**src/rtl/io_uart_if.sv**
```systemverilog
// Pin/bus bundle for io_uart: serial lines, error request, decoded command pulses and clock digits.
interface io_uart_if;
  logic       rx;
  logic       tx;
  logic       er;
  logic       is_start_cmd;
  logic       is_check_cmd;
  logic       is_reset_cmd;
  logic       is_setcl_cmd;
  logic       is_exit_cmd;
  logic       is_shutdown_cmd;
  logic       wr_ry;
  logic [3:0] clock1;
  logic [3:0] clock2;
  logic [3:0] clock3;
  logic [3:0] clock4;
  logic [3:0] clock5;
  logic [3:0] clock6;

  modport slave (
    input  rx, er,
    output tx, is_start_cmd, is_check_cmd, is_reset_cmd, is_setcl_cmd,
           is_exit_cmd, is_shutdown_cmd, wr_ry,
           clock1, clock2, clock3, clock4, clock5, clock6
  );

  modport master (
    output rx, er,
    input  tx, is_start_cmd, is_check_cmd, is_reset_cmd, is_setcl_cmd,
           is_exit_cmd, is_shutdown_cmd, wr_ry,
           clock1, clock2, clock3, clock4, clock5, clock6
  );
endinterface

```
**src/rtl/io_uart.sv**
```systemverilog
// Text-command UART: 8N1 line receiver with command/digit decoder, and an ERR message transmitter.
// Define IO_UART_ACK_EN to also answer every recognized line with "OK\r\n".
module io_uart #(
  parameter int CLK_HZ = 100000000,
  parameter int BAUD   = 115200
) (
  input logic      clk,
  input logic      rst_n,
  io_uart_if.slave bus
);

  localparam int BIT_CLKS = CLK_HZ / BAUD;
  localparam int CW       = (BIT_CLKS > 1) ? $clog2(BIT_CLKS) : 1;
  localparam logic [CW-1:0] BIT_LAST  = CW'(BIT_CLKS - 1);
  localparam logic [CW-1:0] HALF_LAST = CW'(BIT_CLKS / 2 - 1);

  localparam logic [3:0] ERR_FIRST = 4'd0;
  localparam logic [3:0] ERR_LAST  = 4'd4;
  localparam logic [3:0] OK_FIRST  = 4'd5;
  localparam logic [3:0] OK_LAST   = 4'd8;

`ifdef IO_UART_ACK_EN
  localparam logic ACK_EN = 1'b1;
`else
  localparam logic ACK_EN = 1'b0;
`endif

  // state    | meaning
  // RX_IDLE  | waiting for falling edge on synchronized rx
  // RX_START | counting to mid start bit, re-check low
  // RX_DATA  | sampling 8 data bits LSB first at mid-bit
  // RX_STOP  | sampling stop bit; high delivers the byte
  // TX_IDLE  | line high, waiting for a pending message
  // TX_START | driving start bit
  // TX_DATA  | shifting out 8 data bits LSB first
  // TX_STOP  | driving stop bit, then next byte/message or idle
  typedef enum logic [1:0] {RX_IDLE, RX_START, RX_DATA, RX_STOP} rx_state_t;
  typedef enum logic [1:0] {TX_IDLE, TX_START, TX_DATA, TX_STOP} tx_state_t;

  logic [1:0] rst_sync_q, rst_sync_d;
  logic       rst_int_n;

  always_comb rst_sync_d = {rst_sync_q[0], 1'b1};

  always_ff @(posedge clk or negedge rst_n) begin
    if (!rst_n) rst_sync_q <= 2'b00;
    else        rst_sync_q <= rst_sync_d;
  end

  assign rst_int_n = rst_sync_q[1];

  // Reset to 0 so a line held low through reset release is not taken as an edge.
  logic rx_meta_q, rx_meta_d, rx_sync_q, rx_sync_d, rx_prev_q, rx_prev_d;
  logic rx_fall;

  always_comb begin
    rx_meta_d = bus.rx;
    rx_sync_d = rx_meta_q;
    rx_prev_d = rx_sync_q;
  end

  assign rx_fall = rx_prev_q & ~rx_sync_q;

  rx_state_t       rx_state_q, rx_state_d;
  logic [CW-1:0]   rx_cnt_q, rx_cnt_d;
  logic [2:0]      rx_bit_q, rx_bit_d;
  logic [7:0]      rx_shift_q, rx_shift_d;
  logic            byte_vld_q, byte_vld_d;
  logic [7:0]      byte_q, byte_d;

  always_comb begin
    rx_state_d = rx_state_q;
    rx_cnt_d   = rx_cnt_q;
    rx_bit_d   = rx_bit_q;
    rx_shift_d = rx_shift_q;
    byte_vld_d = 1'b0;
    byte_d     = byte_q;
    case (rx_state_q)
      RX_IDLE: begin
        if (rx_fall) begin
          rx_state_d = RX_START;
          rx_cnt_d   = HALF_LAST;
        end
      end
      RX_START: begin
        if (rx_cnt_q != '0) rx_cnt_d = rx_cnt_q - 1'b1;
        else if (rx_sync_q) rx_state_d = RX_IDLE;
        else begin
          rx_state_d = RX_DATA;
          rx_cnt_d   = BIT_LAST;
          rx_bit_d   = 3'd0;
        end
      end
      RX_DATA: begin
        if (rx_cnt_q != '0) rx_cnt_d = rx_cnt_q - 1'b1;
        else begin
          rx_shift_d = {rx_sync_q, rx_shift_q[7:1]};
          rx_cnt_d   = BIT_LAST;
          rx_bit_d   = rx_bit_q + 1'b1;
          if (rx_bit_q == 3'd7) rx_state_d = RX_STOP;
        end
      end
      RX_STOP: begin
        if (rx_cnt_q != '0) rx_cnt_d = rx_cnt_q - 1'b1;
        else begin
          rx_state_d = RX_IDLE;
          if (rx_sync_q) begin
            byte_vld_d = 1'b1;
            byte_d     = rx_shift_q;
          end
        end
      end
      default: rx_state_d = RX_IDLE;
    endcase
  end

  logic [7:0] line_q [16];
  logic [7:0] line_d [16];
  logic [4:0] len_q, len_d;
  logic       ovf_q, ovf_d;
  logic [5:0] cmd_q, cmd_d;
  logic       wr_ry_q, wr_ry_d;
  logic [3:0] dig_q [6];
  logic [3:0] dig_d [6];
  logic       digits_ok;
  logic       is_term;
  logic       line_hit;

  // s holds the command left-aligned, first character in the top byte.
  function automatic logic line_is(input logic [63:0] s, input logic [4:0] n);
    logic ok;
    ok = (len_q == n);
    for (int i = 0; i < 8; i++) begin
      if (5'(i) < n) ok = ok & (line_q[i] == s[63 - 8*i -: 8]);
    end
    return ok;
  endfunction

  always_comb begin
    digits_ok = (len_q == 5'd6);
    for (int i = 0; i < 6; i++) begin
      if (line_q[i] < 8'h30 || line_q[i] > 8'h39) digits_ok = 1'b0;
    end
  end

  assign is_term = (byte_q == 8'h0D) || (byte_q == 8'h0A);

  always_comb begin
    line_d  = line_q;
    len_d   = len_q;
    ovf_d   = ovf_q;
    cmd_d   = 6'b0;
    wr_ry_d = 1'b0;
    dig_d   = dig_q;
    if (byte_vld_q) begin
      if (is_term) begin
        len_d = 5'd0;
        ovf_d = 1'b0;
        if (!ovf_q && len_q != 5'd0) begin
          cmd_d[0] = line_is({"start", 24'h0}, 5'd5);
          cmd_d[1] = line_is({"check", 24'h0}, 5'd5);
          cmd_d[2] = line_is({"reset", 24'h0}, 5'd5);
          cmd_d[3] = line_is({"setcl", 24'h0}, 5'd5);
          cmd_d[4] = line_is({"exit", 32'h0}, 5'd4);
          cmd_d[5] = line_is("shutdown", 5'd8);
          if (digits_ok) begin
            wr_ry_d = 1'b1;
            for (int i = 0; i < 6; i++) dig_d[i] = line_q[i][3:0];
          end
        end
      end else if (!ovf_q) begin
        if (len_q == 5'd16) begin
          ovf_d = 1'b1;
          len_d = 5'd0;
        end else begin
          line_d[len_q[3:0]] = byte_q;
          len_d              = len_q + 5'd1;
        end
      end
    end
  end

  assign line_hit = (|cmd_d) | wr_ry_d;

  function automatic logic [7:0] msg_rom(input logic [3:0] a);
    case (a)
      4'd0:    return 8'h45;
      4'd1:    return 8'h52;
      4'd2:    return 8'h52;
      4'd3:    return 8'h0D;
      4'd4:    return 8'h0A;
      4'd5:    return 8'h4F;
      4'd6:    return 8'h4B;
      4'd7:    return 8'h0D;
      4'd8:    return 8'h0A;
      default: return 8'h00;
    endcase
  endfunction

  tx_state_t     tx_state_q, tx_state_d;
  logic [CW-1:0] tx_cnt_q, tx_cnt_d;
  logic [2:0]    tx_bit_q, tx_bit_d;
  logic [7:0]    tx_shift_q, tx_shift_d;
  logic [3:0]    tx_addr_q, tx_addr_d;
  logic [3:0]    tx_last_q, tx_last_d;
  logic          err_pend_q, err_pend_d;
  logic          ack_pend_q, ack_pend_d;
  logic          tx_q, tx_d;
  logic          load_next;

  always_comb begin
    tx_state_d = tx_state_q;
    tx_cnt_d   = tx_cnt_q;
    tx_bit_d   = tx_bit_q;
    tx_shift_d = tx_shift_q;
    tx_addr_d  = tx_addr_q;
    tx_last_d  = tx_last_q;
    err_pend_d = err_pend_q | bus.er;
    ack_pend_d = ack_pend_q | (ACK_EN & line_hit);
    load_next  = 1'b0;
    case (tx_state_q)
      TX_IDLE: load_next = 1'b1;
      TX_START: begin
        if (tx_cnt_q != '0) tx_cnt_d = tx_cnt_q - 1'b1;
        else begin
          tx_state_d = TX_DATA;
          tx_cnt_d   = BIT_LAST;
          tx_bit_d   = 3'd0;
        end
      end
      TX_DATA: begin
        if (tx_cnt_q != '0) tx_cnt_d = tx_cnt_q - 1'b1;
        else begin
          tx_shift_d = {1'b0, tx_shift_q[7:1]};
          tx_cnt_d   = BIT_LAST;
          tx_bit_d   = tx_bit_q + 1'b1;
          if (tx_bit_q == 3'd7) tx_state_d = TX_STOP;
        end
      end
      TX_STOP: begin
        if (tx_cnt_q != '0) tx_cnt_d = tx_cnt_q - 1'b1;
        else if (tx_addr_q != tx_last_q) begin
          tx_addr_d  = tx_addr_q + 4'd1;
          tx_shift_d = msg_rom(tx_addr_q + 4'd1);
          tx_state_d = TX_START;
          tx_cnt_d   = BIT_LAST;
        end else begin
          tx_state_d = TX_IDLE;
          load_next  = 1'b1;
        end
      end
      default: tx_state_d = TX_IDLE;
    endcase
    // Launching straight from the stop bit keeps queued messages back-to-back.
    if (load_next) begin
      if (err_pend_q) begin
        err_pend_d = bus.er;
        tx_addr_d  = ERR_FIRST;
        tx_last_d  = ERR_LAST;
        tx_shift_d = msg_rom(ERR_FIRST);
        tx_state_d = TX_START;
        tx_cnt_d   = BIT_LAST;
      end else if (ack_pend_q) begin
        ack_pend_d = ACK_EN & line_hit;
        tx_addr_d  = OK_FIRST;
        tx_last_d  = OK_LAST;
        tx_shift_d = msg_rom(OK_FIRST);
        tx_state_d = TX_START;
        tx_cnt_d   = BIT_LAST;
      end
    end
    if (tx_state_d == TX_START)     tx_d = 1'b0;
    else if (tx_state_d == TX_DATA) tx_d = tx_shift_d[0];
    else                            tx_d = 1'b1;
  end

  always_ff @(posedge clk or negedge rst_int_n) begin
    if (!rst_int_n) begin
      rx_meta_q  <= 1'b0;
      rx_sync_q  <= 1'b0;
      rx_prev_q  <= 1'b0;
      rx_state_q <= RX_IDLE;
      rx_cnt_q   <= '0;
      rx_bit_q   <= 3'd0;
      rx_shift_q <= 8'h00;
      byte_vld_q <= 1'b0;
      byte_q     <= 8'h00;
      for (int i = 0; i < 16; i++) line_q[i] <= 8'h00;
      len_q      <= 5'd0;
      ovf_q      <= 1'b0;
      cmd_q      <= 6'b0;
      wr_ry_q    <= 1'b0;
      for (int i = 0; i < 6; i++) dig_q[i] <= 4'd0;
      tx_state_q <= TX_IDLE;
      tx_cnt_q   <= '0;
      tx_bit_q   <= 3'd0;
      tx_shift_q <= 8'h00;
      tx_addr_q  <= 4'd0;
      tx_last_q  <= 4'd0;
      err_pend_q <= 1'b0;
      ack_pend_q <= 1'b0;
      tx_q       <= 1'b1;
    end else begin
      rx_meta_q  <= rx_meta_d;
      rx_sync_q  <= rx_sync_d;
      rx_prev_q  <= rx_prev_d;
      rx_state_q <= rx_state_d;
      rx_cnt_q   <= rx_cnt_d;
      rx_bit_q   <= rx_bit_d;
      rx_shift_q <= rx_shift_d;
      byte_vld_q <= byte_vld_d;
      byte_q     <= byte_d;
      line_q     <= line_d;
      len_q      <= len_d;
      ovf_q      <= ovf_d;
      cmd_q      <= cmd_d;
      wr_ry_q    <= wr_ry_d;
      dig_q      <= dig_d;
      tx_state_q <= tx_state_d;
      tx_cnt_q   <= tx_cnt_d;
      tx_bit_q   <= tx_bit_d;
      tx_shift_q <= tx_shift_d;
      tx_addr_q  <= tx_addr_d;
      tx_last_q  <= tx_last_d;
      err_pend_q <= err_pend_d;
      ack_pend_q <= ack_pend_d;
      tx_q       <= tx_d;
    end
  end

  assign bus.tx              = tx_q;
  assign bus.is_start_cmd    = cmd_q[0];
  assign bus.is_check_cmd    = cmd_q[1];
  assign bus.is_reset_cmd    = cmd_q[2];
  assign bus.is_setcl_cmd    = cmd_q[3];
  assign bus.is_exit_cmd     = cmd_q[4];
  assign bus.is_shutdown_cmd = cmd_q[5];
  assign bus.wr_ry           = wr_ry_q;
  assign bus.clock1          = dig_q[0];
  assign bus.clock2          = dig_q[1];
  assign bus.clock3          = dig_q[2];
  assign bus.clock4          = dig_q[3];
  assign bus.clock5          = dig_q[4];
  assign bus.clock6          = dig_q[5];

endmodule

```
**src/flat_wrapper.sv**
```systemverilog
// flat-port wrapper written by rule: the top's interface ports become plain ports
module io_uart_flat 
#(
  parameter int CLK_HZ = 100000000,
  parameter int BAUD   = 115200
)
  (clk, rst_n, bus_rx, bus_er, bus_tx, bus_is_start_cmd, bus_is_check_cmd, bus_is_reset_cmd, bus_is_setcl_cmd, bus_is_exit_cmd, bus_is_shutdown_cmd, bus_wr_ry, bus_clock1, bus_clock2, bus_clock3, bus_clock4, bus_clock5, bus_clock6);
  io_uart_if bus_i ();
  input logic clk;
  input logic rst_n;
  input wire logic [$bits(bus_i.rx)-1:0] bus_rx;
  input wire logic [$bits(bus_i.er)-1:0] bus_er;
  output wire logic [$bits(bus_i.tx)-1:0] bus_tx;
  output wire logic [$bits(bus_i.is_start_cmd)-1:0] bus_is_start_cmd;
  output wire logic [$bits(bus_i.is_check_cmd)-1:0] bus_is_check_cmd;
  output wire logic [$bits(bus_i.is_reset_cmd)-1:0] bus_is_reset_cmd;
  output wire logic [$bits(bus_i.is_setcl_cmd)-1:0] bus_is_setcl_cmd;
  output wire logic [$bits(bus_i.is_exit_cmd)-1:0] bus_is_exit_cmd;
  output wire logic [$bits(bus_i.is_shutdown_cmd)-1:0] bus_is_shutdown_cmd;
  output wire logic [$bits(bus_i.wr_ry)-1:0] bus_wr_ry;
  output wire logic [$bits(bus_i.clock1)-1:0] bus_clock1;
  output wire logic [$bits(bus_i.clock2)-1:0] bus_clock2;
  output wire logic [$bits(bus_i.clock3)-1:0] bus_clock3;
  output wire logic [$bits(bus_i.clock4)-1:0] bus_clock4;
  output wire logic [$bits(bus_i.clock5)-1:0] bus_clock5;
  output wire logic [$bits(bus_i.clock6)-1:0] bus_clock6;
  assign bus_i.rx = bus_rx;
  assign bus_i.er = bus_er;
  assign bus_tx = bus_i.tx;
  assign bus_is_start_cmd = bus_i.is_start_cmd;
  assign bus_is_check_cmd = bus_i.is_check_cmd;
  assign bus_is_reset_cmd = bus_i.is_reset_cmd;
  assign bus_is_setcl_cmd = bus_i.is_setcl_cmd;
  assign bus_is_exit_cmd = bus_i.is_exit_cmd;
  assign bus_is_shutdown_cmd = bus_i.is_shutdown_cmd;
  assign bus_wr_ry = bus_i.wr_ry;
  assign bus_clock1 = bus_i.clock1;
  assign bus_clock2 = bus_i.clock2;
  assign bus_clock3 = bus_i.clock3;
  assign bus_clock4 = bus_i.clock4;
  assign bus_clock5 = bus_i.clock5;
  assign bus_clock6 = bus_i.clock6;
  io_uart #(.CLK_HZ(CLK_HZ), .BAUD(BAUD)) u_core (.clk(clk), .rst_n(rst_n), .bus(bus_i));
endmodule
```
**config.mk**
```make
export PLATFORM = ihp-sg13g2
export DESIGN_NAME = io_uart_flat
export DESIGN_NICKNAME = d
export VERILOG_FILES = /design/src/rtl/io_uart_if.sv /design/src/rtl/io_uart.sv /design/src/flat_wrapper.sv
export SDC_FILE = /design/constraint.sdc
export NUM_CORES = 1
export LEC_CHECK = 0
export BUFFER_PORTS_ARGS = -buffer_cell sg13g2_buf_2
export CORE_AREA = 30 30 192 195
export CTS_CLUSTER_DIAMETER = 100
export CTS_CLUSTER_SIZE = 6
export DETAILED_ROUTE_END_ITERATION = 8
export DIE_AREA = 0 0 222 225
export PLACE_DENSITY = 0.81
export RECOVER_POWER = 100
export SETUP_SLACK_MARGIN = 0.2
export SLEW_MARGIN = 20
export SYNTH_ARGS = -nofsm -noshare
export SYNTH_HDL_FRONTEND = slang
export SYNTH_SLANG_ARGS = --single-unit
export TNS_END_PERCENT = 50
```
**constraint.sdc**
```tcl
create_clock -name clk -period 4.41 [get_ports clk]
set_clock_uncertainty 0.05 [all_clocks]
set_input_delay 0.882 -clock clk [delete_from_list [all_inputs] [get_ports clk]]
set_output_delay 0.882 -clock clk [all_outputs]
set_load 0.02 [all_outputs]
```
**ihp-sg13g2_excerpts/config.mk**
```make
# From ihp-sg13g2/config.mk (excerpt)
# A value set with ?= is a default, which the design's own settings replace.
export DONT_USE_CELLS += \
sg13g2_lgcp_1 \
sg13g2_sighold \
sg13g2_slgcp_1 \
sg13g2_dfrbp_2
export CORE_MARGIN ?= 17.5
export PLACE_DENSITY ?= 0.65
export MIN_ROUTING_LAYER    ?= Metal2
export MAX_ROUTING_LAYER    ?= Metal5
```
**ihp-sg13g2_excerpts/tech.lef**
```lef
# From ihp-sg13g2/lef/sg13g2_tech.lef (excerpt)
LAYER Metal1
  TYPE ROUTING ;
  DIRECTION HORIZONTAL ;
  PITCH 0.42 ;
  WIDTH 0.16 ;
END Metal1
LAYER Metal2
  TYPE ROUTING ;
  DIRECTION VERTICAL ;
  PITCH 0.48 ;
  WIDTH 0.20 ;
END Metal2
LAYER Metal3
  TYPE ROUTING ;
  DIRECTION HORIZONTAL ;
  PITCH 0.42 ;
  WIDTH 0.20 ;
END Metal3
LAYER Metal4
  TYPE ROUTING ;
  DIRECTION VERTICAL ;
  PITCH 0.48 ;
  WIDTH 0.20 ;
END Metal4
LAYER Metal5
  TYPE ROUTING ;
  DIRECTION HORIZONTAL ;
  PITCH 0.42 ;
  WIDTH 0.20 ;
END Metal5
# From ihp-sg13g2/lef/sg13g2_stdcell.lef (excerpt)
SITE CoreSite
  CLASS CORE ;
  SIZE 0.48 BY 3.78 ;
END CoreSite
```
**ihp-sg13g2_excerpts/setRC.tcl**
```tcl
# From ihp-sg13g2/setRC.tcl (excerpt)
# Resistance in kohm and capacitance in pF, per um of wire. Final timing uses extracted values instead.
set_layer_rc -layer Metal2 -resistance 2.53519E-03 -capacitance 1.69121E-04
set_layer_rc -layer Metal3 -resistance 1.54329E-03 -capacitance 1.82832E-04
set_layer_rc -layer Metal4 -resistance 6.31424E-04 -capacitance 1.66454E-04
set_layer_rc -layer Metal5 -resistance 6.84051E-04 -capacitance 8.57431E-05
set_wire_rc -signal -resistance 2.07259E-03 -capacitance 1.73072E-04
set_wire_rc -clock -resistance 2.48603E-03 -capacitance 1.44812E-04
```
**ihp-sg13g2_excerpts/cells.lib**
```liberty
/* Parts of the Liberty data used for synthesis and timing (excerpt, values as in the source).
   Cells: for some kinds of gate, the type with the most total area after synthesis (run 1). Some
   cells of the worst setup path after synthesis (run 1) are included. Delay tables are given for
   some arcs of that path. Further tables are examples, with their first few index points only.
   Everything else is left out. */
/* ihp-sg13g2/lib/sg13g2_stdcell_typ_1p20V_25C.lib */
library (sg13g2_stdcell_typ_1p20V_25C) {
  delay_model : table_lookup;
  capacitive_load_unit (1,pf);
  leakage_power_unit : "1pW";
  time_unit : "1ns";
  voltage_unit : "1V";
  nom_temperature : 25;
  nom_voltage : 1.2;
  operating_conditions (sg13g2_stdcell_typ_1p20V_25C) {
    process : 1;
    temperature : 25;
    voltage : 1.2;
  }
  power_lut_template (POWER_7x7ds1) {
    variable_1 : input_transition_time;
    variable_2 : total_output_net_capacitance;
  }
  lu_table_template (TIMING_DELAY_7x7ds1) {
    variable_1 : input_net_transition;
    variable_2 : total_output_net_capacitance;
  }
  power_lut_template (passive_POWER_7x1ds1) {
    variable_1 : input_transition_time;
  }
  cell (sg13g2_buf_2) {
    area : 9.072;
    pin (X) {
      direction : "output";
      function : "A";
      timing () {
        related_pin : "A";
        timing_sense : positive_unate;
        timing_type : combinational;
        cell_rise (TIMING_DELAY_7x7ds1) {
          index_1 ("0.0186, 0.0966, 0.174, 0.3294, 0.6408, 1.263, 2.5074");
          index_2 ("0.001, 0.0468, 0.078, 0.1296, 0.216, 0.36, 0.6");
          values ( \
            "0.0560683, 0.126202, 0.169967, 0.241918, 0.362315, 0.562233, 0.895548", \
            "0.0935084, 0.164723, 0.20844, 0.280341, 0.400506, 0.601202, 0.934418", \
            "0.117733, 0.190429, 0.234213, 0.306203, 0.42641, 0.626761, 0.960431", \
            "0.152792, 0.229717, 0.272788, 0.344359, 0.46425, 0.664215, 0.997503", \
            "0.200937, 0.287749, 0.330368, 0.401223, 0.520785, 0.719891, 1.05289", \
            "0.26609, 0.368462, 0.411913, 0.48229, 0.601108, 0.800279, 1.13212", \
            "0.354724, 0.48041, 0.528316, 0.600564, 0.719995, 0.917843, 1.24889" \
          );
        }
      }
    }
    pin (A) {
      direction : "input";
      capacitance : 0.00261926;
    }
  }
  cell (sg13g2_dfrbpq_1) {
    area : 48.9888;
    cell_leakage_power : 510.516;
    pin (Q) {
      direction : "output";
      function : "IQ";
      timing () {
        related_pin : "CLK";
        timing_sense : non_unate;
        timing_type : rising_edge;
        cell_fall (TIMING_DELAY_7x7ds1) {
          index_1 ("0.0186, 0.0966, 0.174, 0.3294, 0.6408, 1.263, 2.5074");
          index_2 ("0.001, 0.0234, 0.039, 0.0648, 0.108, 0.18, 0.3");
          values ( \
            "0.154285, 0.209118, 0.243731, 0.300859, 0.396453, 0.555453, 0.820278", \
            "0.191894, 0.246853, 0.281603, 0.338701, 0.434144, 0.593605, 0.857955", \
            "0.217177, 0.272107, 0.306819, 0.363899, 0.459339, 0.618299, 0.883161", \
            "0.253708, 0.308658, 0.343414, 0.400468, 0.495945, 0.654813, 0.919667", \
            "0.304544, 0.359502, 0.394272, 0.451322, 0.546755, 0.705678, 0.97054", \
            "0.373717, 0.428682, 0.463415, 0.520528, 0.615938, 0.774976, 1.03977", \
            "0.460282, 0.51517, 0.549932, 0.607023, 0.702482, 0.861511, 1.12629" \
          );
        }
      }
    }
    pin (CLK) {
      direction : "input";
      capacitance : 0.00276968;
      internal_power () {
        rise_power (passive_POWER_7x1ds1) {
          index_1 ("0.0186, 0.0966, 0.174");
          values ( \
            "0.0110468, 0.0106605, 0.0106869" \
          );
        }
      }
    }
    pin (D) {
      direction : "input";
      capacitance : 0.00141962;
    }
    pin (RESET_B) {
      direction : "input";
      capacitance : 0.00508666;
    }
    ff (IQ,IQN) {
      clear : "RESET_B'";
      clocked_on : "CLK";
      next_state : "D";
    }
  }
  cell (sg13g2_mux2_1) {
    area : 18.144;
    cell_leakage_power : 246.339;
    pin (X) {
      direction : "output";
      function : "(!S*A0)+(S*A1)";
      internal_power () {
        related_pin : "S";
        rise_power (POWER_7x7ds1) {
          index_1 ("0.0186, 0.0966");
          index_2 ("0.001, 0.0234");
          values ( \
            "0.00907677, 0.00945737", \
            "0.00898543, 0.00934673" \
          );
        }
      }
    }
    pin (A0) {
      direction : "input";
      capacitance : 0.00278055;
    }
    pin (A1) {
      direction : "input";
      capacitance : 0.00288461;
    }
    pin (S) {
      direction : "input";
      capacitance : 0.00505031;
    }
  }
  cell (sg13g2_nand2_1) {
    area : 7.2576;
    cell_leakage_power : 81.2456;
    pin (Y) {
      direction : "output";
      function : "!(A*B)";
    }
    pin (A) {
      direction : "input";
      capacitance : 0.00288593;
    }
    pin (B) {
      direction : "input";
      capacitance : 0.00297812;
    }
  }
  cell (sg13g2_nor2_1) {
    area : 7.2576;
    cell_leakage_power : 82.9235;
    pin (Y) {
      direction : "output";
      function : "!(A+B)";
    }
    pin (A) {
      direction : "input";
      capacitance : 0.00304068;
    }
    pin (B) {
      direction : "input";
      capacitance : 0.00291906;
    }
  }
  cell (sg13g2_o21ai_1) {
    area : 9.072;
    cell_leakage_power : 126.64;
    pin (Y) {
      direction : "output";
      function : "!((A1+A2)*B1)";
    }
    pin (A1) {
      direction : "input";
      capacitance : 0.00337155;
    }
    pin (A2) {
      direction : "input";
      capacitance : 0.0033406;
    }
    pin (B1) {
      direction : "input";
      capacitance : 0.00320963;
    }
  }
}
```
* Cells and area after synthesis (run 1), for the excerpt's cell types
** Instances and area
- dfrbpq_1 :: count 168, area of all instances 8230.1 um^2
- mux2_1 :: count 107, area of all instances 1941.4 um^2
- o21ai_1 :: count 45, area of all instances 408.2 um^2
- nor2_1 :: count 46, area of all instances 333.8 um^2
- nand2_1 :: count 41, area of all instances 297.6 um^2
- buf_2 :: count 18, area of all instances 163.3 um^2
- types not in the excerpt (32) :: count 279, area of all instances 2771.9 um^2
- all cells :: count 704, area of all instances 14146.3 um^2

* Worst setup path after synthesis (run 1), arc by arc
Ideal clock, no wire load.
** Start of the path
- Path type :: register -> register
- Clock arrival at the launching flip-flop :: 0.0000 ns
** Arcs
- dfrbpq_1 :: pins CLK->Q, transitions rise->fall, input transition 0.0000 ns, load capacitance 0.0026 pF, arc delay 0.1492 ns, output arrival 0.1492 ns
- buf_2 :: pins A->X, transitions fall->fall, input transition 0.0190 ns, load capacitance 0.0276 pF, arc delay 0.0970 ns, output arrival 0.2461 ns
- nand2b_1 :: pins A_N->Y, transitions fall->fall, input transition 0.0542 ns, load capacitance 0.0027 pF, arc delay 0.0848 ns, output arrival 0.3310 ns
- nor4_1 :: pins D->Y, transitions fall->rise, input transition 0.0363 ns, load capacitance 0.0054 pF, arc delay 0.1299 ns, output arrival 0.4608 ns
- nand3b_1 :: pins C->Y, transitions rise->fall, input transition 0.1568 ns, load capacitance 0.0121 pF, arc delay 0.1723 ns, output arrival 0.6331 ns
- nor4_1 :: pins A->Y, transitions fall->rise, input transition 0.1330 ns, load capacitance 0.0027 pF, arc delay 0.1690 ns, output arrival 0.8022 ns
- buf_2 :: pins A->X, transitions rise->rise, input transition 0.1154 ns, load capacitance 0.0257 pF, arc delay 0.1380 ns, output arrival 0.9402 ns
- buf_2 :: pins A->X, transitions rise->rise, input transition 0.0656 ns, load capacitance 0.0510 pF, arc delay 0.1552 ns, output arrival 1.0954 ns
- mux2_1 :: pins S->X, transitions rise->fall, input transition 0.1127 ns, load capacitance 0.0014 pF, arc delay 0.1777 ns, output arrival 1.2731 ns
** End of the path
- Arrival time :: 1.2731 ns
- Required time :: 4.2379 ns
- Slack :: 2.9648 ns

==> flow_summary_export.csv, run 1 <==
group,metric,value,unit
global_routing,grt_overflow_total,0,
floorplanning,initial_core_util,0.5381,
final_layout,n_antenna_cell,0,
outcome,violations,"max-fanout violations",
place,dp_hpwl,18.20,mm
final_layout,nets,806,
worst_setup_path,required,4.61,ns
worst_setup_path,worst-path-buf-inv,2,
logic_synthesis,synthTopCellsByCount,"dfrbpq_1 (168), mux2_1 (107), nor2_1 (46)",
worst_hold_path,min_from,"u_core.rst_sync_q[0]",
drt,wl_per_cell,30.79,µm
drt,dr.pass1.iters,4,
drt,drc,0,
logic_synthesis,syn-cell-area,0.01415,mm²
timing,maxSlewHeadroom,0.5980,
timing,final.setup.tns,0,ns
clocking,cts_tree,"built",
clocking,clock_sinks,168,
timing,fin_crit_sh,0.5404,
logic_synthesis,ys_seq_area_frac,0.5818,
global_routing,grt_pass1_wl,39.30,mm
logic_synthesis,syn_avg_cell_area,20.09,µm²
clocking,cts_resized,0,
clocking,cts.htree.levels,5,
clocking,clk_pin_slew_worst_paths,0.03,ns
place,place_ws,2.095,ns
logic_synthesis,yosysTopAreaCellShare,0.5818,
logic_synthesis,synth-seq-cells,168,
drt,ant_nets,0,
drt,avgViaCountPerCell,7.184,
logic_synthesis,post-synth-top-count-cell,"dfrbpq_1",
worst_hold_path,min_path_type,"reg -> reg",
final_layout,areaGrowthSynthToFinish,12.18,%
clocking,ctsRootBufferMaster,"buf_8",
drt,num_vias,5805,
final_layout,layout-drive-gt1-share,0.06931,
clocking,ctsHoldBuffers,0,
clocking,clk_latency,0.38,ns
final_layout,fin_area,0.01587,mm²
drt,wl,24.88,mm
worst_setup_path,critPathLaunchType,"register",
final_layout,fin_util,0.6036,
worst_setup_path,cp-startpoint,"u_core.byte_q[1]",
worst_setup_path,cp_data_arrival_time,2.58,ns
worst_setup_path,crit_type,"reg -> reg",
power,power,3.769,mW
worst_setup_path,path_depth,8,
worst_setup_path,r2r_end,"u_core.line_q[116]",
timing,tightest_slew,1.008,ns
clocking,clock_path_buffers,3,
power,p_leak,762.2,nW
power,vdd_ir_drop_max,3115,µV
timing,holdWs,0.1414,ns
global_routing,grt_pass1_vias,5769,
final_layout,final_cell_count_no_fill,808,
place,dp.cells,751,
logic_synthesis,ys.flop_type,"dfrbpq_1",
clocking,tritoncts.num_buffers,49,
logic_synthesis,yosysWarnings,1,
floorplanning,die_w,222,µm
floorplanning,core-area,0.02629,mm²
worst_hold_path,min_path_cells,0,
timing,drv_fanout,1,
outcome,status,"complete, but fails checks",
worst_setup_path,cp_cell_sequence,"buf_1 > nor2b_1 > a22oi_1 > nor2b_1 > or3_1 > buf_1 > nor4_1 > mux2_1",
timing,drv_slew,0,
place,portBuffers,35,
worst_setup_path,cp_slowest_cell,"nor4_1",
worst_setup_path,endpoint_kind,"register",
logic_synthesis,ys_types,38,
global_routing,grt_usage,0.06645,
logic_synthesis,synthTopCellsByArea,"dfrbpq_1 (58%), mux2_1 (14%), o21ai_1 (2.9%)",
power,pwr_density_cell,237.5,mW/mm²
place,gp_congestion,0.5218,
floorplanning,io_pins,36,
worst_setup_path,r2r_start,"u_core.byte_q[1]",
worst_setup_path,slowest_delay,0.79,ns
floorplanning,die_y,225,µm
timing,layout_setup_ws,2.027,ns
logic_synthesis,yosysTopAreaCell,"dfrbpq_1",
global_routing,grt_max_degree,17,
floorplanning,rows,43,
worst_setup_path,ff2ff_path_depth,8,
worst_setup_path,worst-path-max-fanout,8,
clocking,cts_setup_buffers,0,
logic_synthesis,postSynthCellCount,704,
worst_setup_path,crit_family,"simple AND/OR/NAND/NOR gates",
drt,drtIter0Drc,349,
timing,finalHoldViolCount,0,
final_layout,num-fill-cells,1263,
timing,rsz0062_at_grt,"no",
worst_setup_path,r2r_setup_slack,2.03,ns
timing,fmax,419.6,MHz
floorplanning,nWellTaps,0,
place,placed_cell_area,0.01440,mm²
timing,finalCriticalPeriod,2.383,ns
final_layout,multi_input_area,0.005245,mm²
final_layout,seq_area,0.008230,mm²
floorplanning,dieArea,0.04995,mm²
global_routing,antenna_found_initial,0,
run,max_cap_violations,0,
worst_hold_path,min_to,"u_core.rst_sync_q[1]",
timing,setup_viol,0,
logic_synthesis,syn_nets,708,
-- final cells by class --
cell class                 instances  area share
clock inverter                     8    0.002744
sequential                       168      0.5186
clock buffer                      49     0.09478
inverter                          32     0.01109
tie                                1   0.0004573
multi-input combinational        459      0.3305
timing repair buffer              91     0.04184
-- power by group --
group	internal [mW]	switching, mW	total, mW
Sequential	2.08	0.0158	2.09
Combinational	0.0349	0.0643	0.0993
Clock	1.08	0.496	1.58
-- flip-flops by register name (all words and copies together) (netlist names), 5 cells and up --
register	count
u_core.byte_q	8
u_core.cmd_q	6
u_core.len_q	5
u_core.line_q	64
u_core.rx_cnt_q	10
u_core.rx_shift_q	8
u_core.tx_cnt_q	10
u_core.tx_shift_q	8
-- kinds of logic (layout without fill, tap and decap cells) --
kind of cell    after synthesis  after routing  synth area share
simple gates                249            249            0.1610
flops                       168            168            0.5818
mux                         107            107            0.1372
compound gates               96             96           0.06666
buf+inv                      76            180           0.04566
xor+xnor                      7              7          0.007183
other cells                   1              1         0.0005130
-- worst max-delay path by stage --
stage / slack [ns] / endpoint
final: 2.03 / u_core.line_q[116]
after detailed placement: 2.10 / u_core.line_q[116]
after global placement: 2.21 / u_core.line_q[114]
after CTS: 2.08 / u_core.line_q[115]
after global routing: 1.94 / u_core.line_q[94]
after floorplan: 1.19 / u_core.bus.clock1[0]
-- routing by layer --
layer   vias up  wire [µm]  track usage
Metal2     2698      12570       0.1649
Metal1     2817          -            -
Metal3      284      10870       0.1042
Metal4        6       1336     0.002579
Metal5        -         94            0
-- layout by cell type, fill, tap and decap left out, types with 27 or more instances in the layout --
cell	netlist	layout
a21oi_1	27	27
buf_1	19	89
buf_8	4	33
dfrbpq_1	168	168
inv_1	31	39
mux2_1	107	107
nand2_1	41	42
nor2_1	46	47
o21ai_1	45	45
Power figures use the tool's default switching activity.
==> run 2: changes to the inputs <==
clock period = 2.45 ns   (was 4.41 ns; I/O delays follow)
==> run 2 against run 1 <==
- the run still ends with max-fanout violations unresolved
- count of clock-buffer cells in the layout did not move
- critical path depth fell by 2
- global-route usage fell by 0.18 points
- largest cell class unchanged
==> flow_summary_export.csv, run 2 (same netlist as run 1, synthesis figures left out) <==
group,metric,value,unit
worst_setup_path,cp_data_arrival_time,2.35,ns
global_routing,grt_pass1_wl,38.64,mm
clocking,ctsHoldBuffers,0,
global_routing,grt_overflow_total,0,
global_routing,antenna_found_initial,0,
floorplanning,initial_core_util,0.5381,
final_layout,layout-drive-gt1-share,0.07011,
worst_setup_path,crit_type,"reg -> reg",
drt,num_vias,5770,
outcome,status,"complete, but fails checks",
place,placed_cell_area,0.01444,mm²
timing,rsz0062_at_grt,"yes",
floorplanning,die_y,225,µm
drt,wl_metal3,10.49,mm
final_layout,layout_commonest_cell,"dfrbpq_1",
clocking,clk_latency,0.37,ns
floorplanning,core-area,0.02629,mm²
global_routing,grt_pass1_vias,5899,
final_layout,fin_util,0.6051,
clocking,cts.htree.levels,5,
timing,final.setup.tns,0,ns
floorplanning,nWellTaps,0,
outcome,violations,"max-fanout violations",
clocking,cts_resized,0,
place,portBuffers,35,
worst_setup_path,endpoint_kind,"register",
worst_setup_path,critPathLaunchType,"register",
run,max_cap_violations,0,
drt,drc,0,
power,vdd_ir_drop_max,4764,µV
final_layout,n_antenna_cell,0,
worst_setup_path,required,2.65,ns
clocking,ctsRootBufferMaster,"buf_8",
final_layout,max_flop_register,"u_core.line_q",
timing,fmax,464.0,MHz
final_layout,nets,811,
floorplanning,die_w,222,µm
global_routing,grt_max_degree,17,
worst_setup_path,worst-path-max-fanout,8,
timing,drv_fanout,1,
power,p_int,5.748,mW
drt,highest_layer,"Metal4",
power,p_sw_frac,0.1504,
place,gp_congestion,0.5042,
clocking,cts_tree,"built",
drt,wl,23.80,mm
final_layout,layout_common_cells,"dfrbpq_1 (168), mux2_1 (107), buf_1 (94)",
global_routing,grt_usage,0.06460,
drt,ant_nets,0,
final_layout,top_regs,"u_core.line_q x64, u_core.rx_cnt_q x10, u_core.tx_cnt_q x10",
floorplanning,rows,43,
final_layout,fin_area,0.01591,mm²
floorplanning,io_pins,36,
clocking,clock_sinks,168,
timing,fin_crit_sh,0.8797,
drt,wl_per_cell,29.27,µm
clocking,tritoncts.num_buffers,49,
final_layout,largest_register_ffs,64,
drt,dr_wl_metal4,1.308,mm
floorplanning,dieArea,0.04995,mm²
final_layout,num-fill-cells,1252,
clocking,cts_setup_buffers,0,
clocking,clk_pin_slew_worst_paths,0.03,ns
worst_hold_path,min_path_type,"reg -> reg",
timing,drv_slew,0,
place,dp_hpwl,17.47,mm
timing,setup_viol,0,
clocking,clock_path_buffers,3,
final_layout,areaGrowthSynthToFinish,12.47,%
timing,maxSlewHeadroom,0.6038,
power,combinationalPowerShare,0.027,
timing,finalHoldViolCount,0,
power,p_sw,1.017,mW
power,p_leak,761.7,nW
timing,finalCriticalPeriod,2.155,ns
drt,dr.pass1.iters,5,
drt,avgViaCountPerCell,7.097,
timing,tightest_slew,0.9934,ns
drt,drtIter0Drc,455,
power,pwr_density_cell,425.2,mW/mm²
power,clkPwrFrac,0.416,
drt,wl_metal2,12.00,mm
power,pwr-share-seq,0.557,
==> run 2: changes by cell type in the layout (fill, tap and decap cells not counted) <==
cell,before,now
buf_1,89,94
nor2_1,47,46
nor2_2,0,1
==> run 2: worst paths after layout <==
check                                startpoint                   end  slack, ns  cells after the start
setup / recovery               u_core.byte_q[2]    u_core.line_q[114]       0.29                      6
hold / removal             u_core.rst_sync_q[0]  u_core.rst_sync_q[1]       0.14                      0
min in group asynchronous                 rst_n  u_core.rst_sync_q[0]       0.26                      1
setup reg to reg               u_core.byte_q[2]    u_core.line_q[114]       0.29                      6
hold reg to reg            u_core.rst_sync_q[0]  u_core.rst_sync_q[1]       0.14                      0
max in group asynchronous  u_core.rst_sync_q[1]  u_core.bus.clock1[2]       1.27                      3
==> run 2: power by group through the flow <==
stage                     clock network (mW)  registers [mW]  logic [mW]
after global routing                    2.96            3.77       0.199
final                                   2.82            3.77       0.180
after floorplan                            0            3.82       0.110
after detailed placement                   0            3.80       0.179
after global placement                     0            3.79       0.166
after CTS                               2.84            3.77       0.179
==> run 2: critical path, stage by stage, from the launching register on <==
cell and delay (ns):
dfrbpq_1 0.21, nor2b_1 0.09, a22oi_1 0.14, nor2b_1 0.18
or3_1 0.25, nor4_1 0.78, mux2_1 0.31
==> run 2: cell type report <==
cell class              instances  area [µm²]  area share
inverters                      32       176.0     0.01106
clock inverters                 8       43.55    0.002737
multi-input cells             459        5249      0.3299
flip-flops and latches        168        8230      0.5173
clock buffers                  49        1504     0.09454
tie cells                       1       7.258   0.0004562
repair buffers                 96       700.4     0.04402
==> run 2: per-layer routing <==
metal / track usage / vias up
Metal1: - / 2841
Metal2: 0.1594 / 2708
Metal3: 0.1018 / 221
Metal4: 0.002751 / 0
Metal5: 0 / -
==> run 2: per-stage QoR <==
stage               cells  total power [mW]  hold slack [ns]  setup slack, ns
floorplan             704             3.931           0.1336           0.5941
global placement      756             3.960           0.1356           0.4241
detailed placement    756             3.977           0.1341           0.3703
CTS                   813             6.785           0.1414           0.3408
global route          813             6.931           0.1380           0.1500
finish                813             6.766           0.1413           0.2948
==> run 3: changes to the inputs <==
ABC_AREA = 1   (was unset)
SLEW_MARGIN = 10   (was 20)
==> run 3 against run 2 <==
- the run still ends with max-fanout violations unresolved
- count of clock-buffer cells in the layout is the same
- sequential share of layout area shrank 0.24 points
- core utilization grew 0.28 points
- final cell count grew 21%
- first-iteration DRC count shrank 4.2%
- register-to-register slack gained 0.05 ns
- design area grew 0.47%
- area after synthesis shrank 0.27%
- total power grew 1.2%
- highest routed layer is now Metal5
==> flow_summary_export.csv, run 3 <==
group,metric,value,unit
outcome,status,"complete, but fails checks",
outcome,violations,"max-fanout violations",
power,vdd_ir_drop_max,4746,µV
place,place_ws,0.5968,ns
timing,fmax,474.1,MHz
clocking,ctsHoldBuffers,0,
logic_synthesis,yosysTopAreaCell,"dfrbpq_1",
power,p_int,5.778,mW
timing,rsz0062_at_grt,"no",
logic_synthesis,synthTopCellsByCount,"dfrbpq_1 (168), nand2_1 (157), o21ai_1 (131)",
timing,tightest_slew,0.4496,ns
logic_synthesis,syn-cell-area,0.01411,mm²
place,gp_congestion,0.5150,
final_layout,seq_area,0.008230,mm²
power,pwr-share-seq,0.552,
clocking,clk_pin_slew_worst_paths,0.02,ns
power,p_sw_frac,0.1564,
global_routing,grt_max_degree,17,
clocking,tritoncts.num_buffers,49,
final_layout,nets,985,
timing,final.setup.tns,0,ns
timing,setup_viol,0,
drt,drtIter0Drc,436,
floorplanning,rows,43,
global_routing,grt_usage,0.06559,
worst_setup_path,path_depth,9,
drt,wl_metal3,11.26,mm
worst_setup_path,worst-path-max-fanout,8,
global_routing,metal3_usage,0.1084,
place,dp_hpwl,18.08,mm
final_layout,layout_common_cells,"dfrbpq_1 (168), nand2_1 (162), o21ai_1 (131)",
clocking,clock_sinks,168,
final_layout,layout-drive-gt1-share,0.07194,
drt,dr.pass1.iters,5,
final_layout,num-fill-cells,1337,
timing,finalCriticalPeriod,2.109,ns
power,pwr_density_cell,428.5,mW/mm²
drt,avgViaCountPerCell,6.437,
worst_setup_path,endpoint_kind,"register",
floorplanning,dieArea,0.04995,mm²
clocking,ctsRootBufferMaster,"buf_8",
timing,drv_fanout,1,
logic_synthesis,ys_types,36,
drt,dr_wl_metal4,821,µm
clocking,cts_tree,"built",
floorplanning,core-area,0.02629,mm²
timing,fin_crit_sh,0.8609,
worst_setup_path,cp_slowest_cell,"nor3_1",
power,clkPwrFrac,0.413,
power,power,6.849,mW
place,placed_cell_area,0.01458,mm²
final_layout,n_antenna_cell,0,
clocking,clk_latency,0.38,ns
logic_synthesis,postSynthCellCount,859,
place,portBuffers,35,
logic_synthesis,ys.flop_type,"dfrbpq_1",
worst_setup_path,cp_data_arrival_time,2.30,ns
logic_synthesis,yosysWarnings,1,
final_layout,multi_input_area,0.004844,mm²
floorplanning,initial_core_util,0.5366,
global_routing,grt_overflow_total,0,
drt,drc,0,
power,p_leak,738.3,nW
global_routing,grt_pass1_vias,6346,
place,dp.cells,930,
worst_setup_path,critPathLaunchType,"register",
worst_hold_path,min_path_cells,0,
worst_setup_path,cp_cell_sequence,"inv_1 > o21ai_1 > nand4_1 > nor3_1 > nand3_1 > buf_2 > buf_2 > buf_1 > o21ai_1",
logic_synthesis,synthTopCellsByArea,"dfrbpq_1 (58%), o21ai_1 (8.4%), nand2_1 (8.1%)",
global_routing,use_metal4,0.0004298,
worst_setup_path,worst-path-buf-inv,4,
drt,wl_metal2,12.60,mm
worst_setup_path,slowest_delay,0.44,ns
power,combinationalPowerShare,0.035,
global_routing,metal2_usage,0.1580,
floorplanning,die_w,222,µm
final_layout,max_flop_register,"u_core.line_q",
floorplanning,nWellTaps,0,
clocking,cts_setup_buffers,0,
final_layout,areaGrowthSynthToFinish,13.30,%
global_routing,antenna_found_initial,0,
final_layout,fin_area,0.01598,mm²
power,p_sw,1.071,mW
worst_setup_path,ff2ff_path_depth,9,
worst_setup_path,crit_type,"reg -> reg",
timing,drv_slew,0,
timing,layout_setup_ws,0.3409,ns
drt,wl,24.69,mm
logic_synthesis,synth-seq-cells,168,
logic_synthesis,post-synth-top-count-cell,"dfrbpq_1",
floorplanning,io_pins,36,
final_layout,layout_commonest_cell,"dfrbpq_1",
clocking,clock_path_buffers,3,
global_routing,grt_pass1_wl,39.39,mm
clocking,cts.htree.levels,5,
logic_synthesis,yosysTopAreaCellShare,0.5833,
drt,num_vias,6353,
logic_synthesis,ys_seq_area_frac,0.5833,
global_routing,busiest_layer,"Metal2",
worst_setup_path,required,2.64,ns
timing,maxSlewHeadroom,0.8207,
logic_synthesis,syn_nets,863,
final_layout,largest_register_ffs,64,
run,max_cap_violations,0,
worst_hold_path,min_path_type,"reg -> reg",
final_layout,final_cell_count_no_fill,987,
logic_synthesis,syn_avg_cell_area,16.42,µm²
timing,finalHoldViolCount,0,
clocking,cts_resized,0,
drt,wl_per_cell,25.01,µm
floorplanning,die_y,225,µm
final_layout,top_regs,"u_core.line_q x64, u_core.rx_cnt_q x10, u_core.tx_cnt_q x10",
worst_setup_path,crit_family,"simple AND/OR/NAND/NOR gates",
drt,ant_nets,0,
==> run 3: changes by cell type in the layout (fill, tap and decap cells not counted), sizes merged, moves of 10 or more <==
| cell | change |
|---|---|
| and2 | -10 |
| inv | +79 |
| mux2 | -101 |
| nand2 | +127 |
| nand2b | -13 |
| nand3 | +17 |
| nor2 | +22 |
| nor2b | -10 |
| o21ai | +86 |
==> run 3: metal layers <==
layer | up-vias | part of all wire
Metal3 | 169 | 0.46
Metal4 | 4 | 0.033
Metal5 | - | 0.00049
Metal1 | 3248 | -
Metal2 | 2932 | 0.51
==> run 3: stage by stage <==
stage	hold WS, ns	util
6_report	0.1429	0.6080
5_1_grt	0.1453	0.6080
4_1_cts	0.1371	0.6133
3_5_place_dp	0.1376	0.5545
3_3_place_gp	0.1344	0.5545
2_1_floorplan	0.1336	-
==> run 3: path summary, 6_finish.rpt <==
check                                      from                   end  slack, ns
min in group asynchronous                 rst_n  u_core.rst_sync_q[0]       0.26
min                        u_core.rst_sync_q[0]  u_core.rst_sync_q[1]       0.14
max in group asynchronous  u_core.rst_sync_q[1]       u_core.cmd_q[3]       1.24
max reg2reg                    u_core.byte_q[1]  u_core.bus.clock4[1]       0.34
min reg2reg                u_core.rst_sync_q[0]  u_core.rst_sync_q[1]       0.14
max                            u_core.byte_q[1]  u_core.bus.clock4[1]       0.34
==> run 3: logic make-up (layout without fill, tap and decap cells) <==
family,Yosys count,after routing,share of synthesized area
AND/OR/NAND/NOR,363,363,0.2193
multiplexers,6,6,0.007716
flip-flops,168,168,0.5833
XOR/XNOR,8,8,0.008231
other,1,1,0.0005144
AO/OA/AOI/OAI,173,173,0.1135
buffers and inverters,140,268,0.06739
==> run 3: power groups by stage <==
stage	registers, mW	logic, mW	clock network (mW)
after CTS	3.78	0.251	2.84
after global placement	3.81	0.241	0
final	3.78	0.242	2.83
after detailed placement	3.81	0.250	0
after global routing	3.78	0.278	2.97
after floorplan	3.83	0.175	0
==> run 3: cell type report <==
cell class | instances | area share
Clock buffer | 49 | 0.09410
Timing Repair Buffer | 100 | 0.04586
Inverter | 111 | 0.03893
Clock inverter | 8 | 0.002724
Multi-Input combinational cell | 550 | 0.3031
Tie cell | 1 | 0.0004540
Sequential cell | 168 | 0.5149
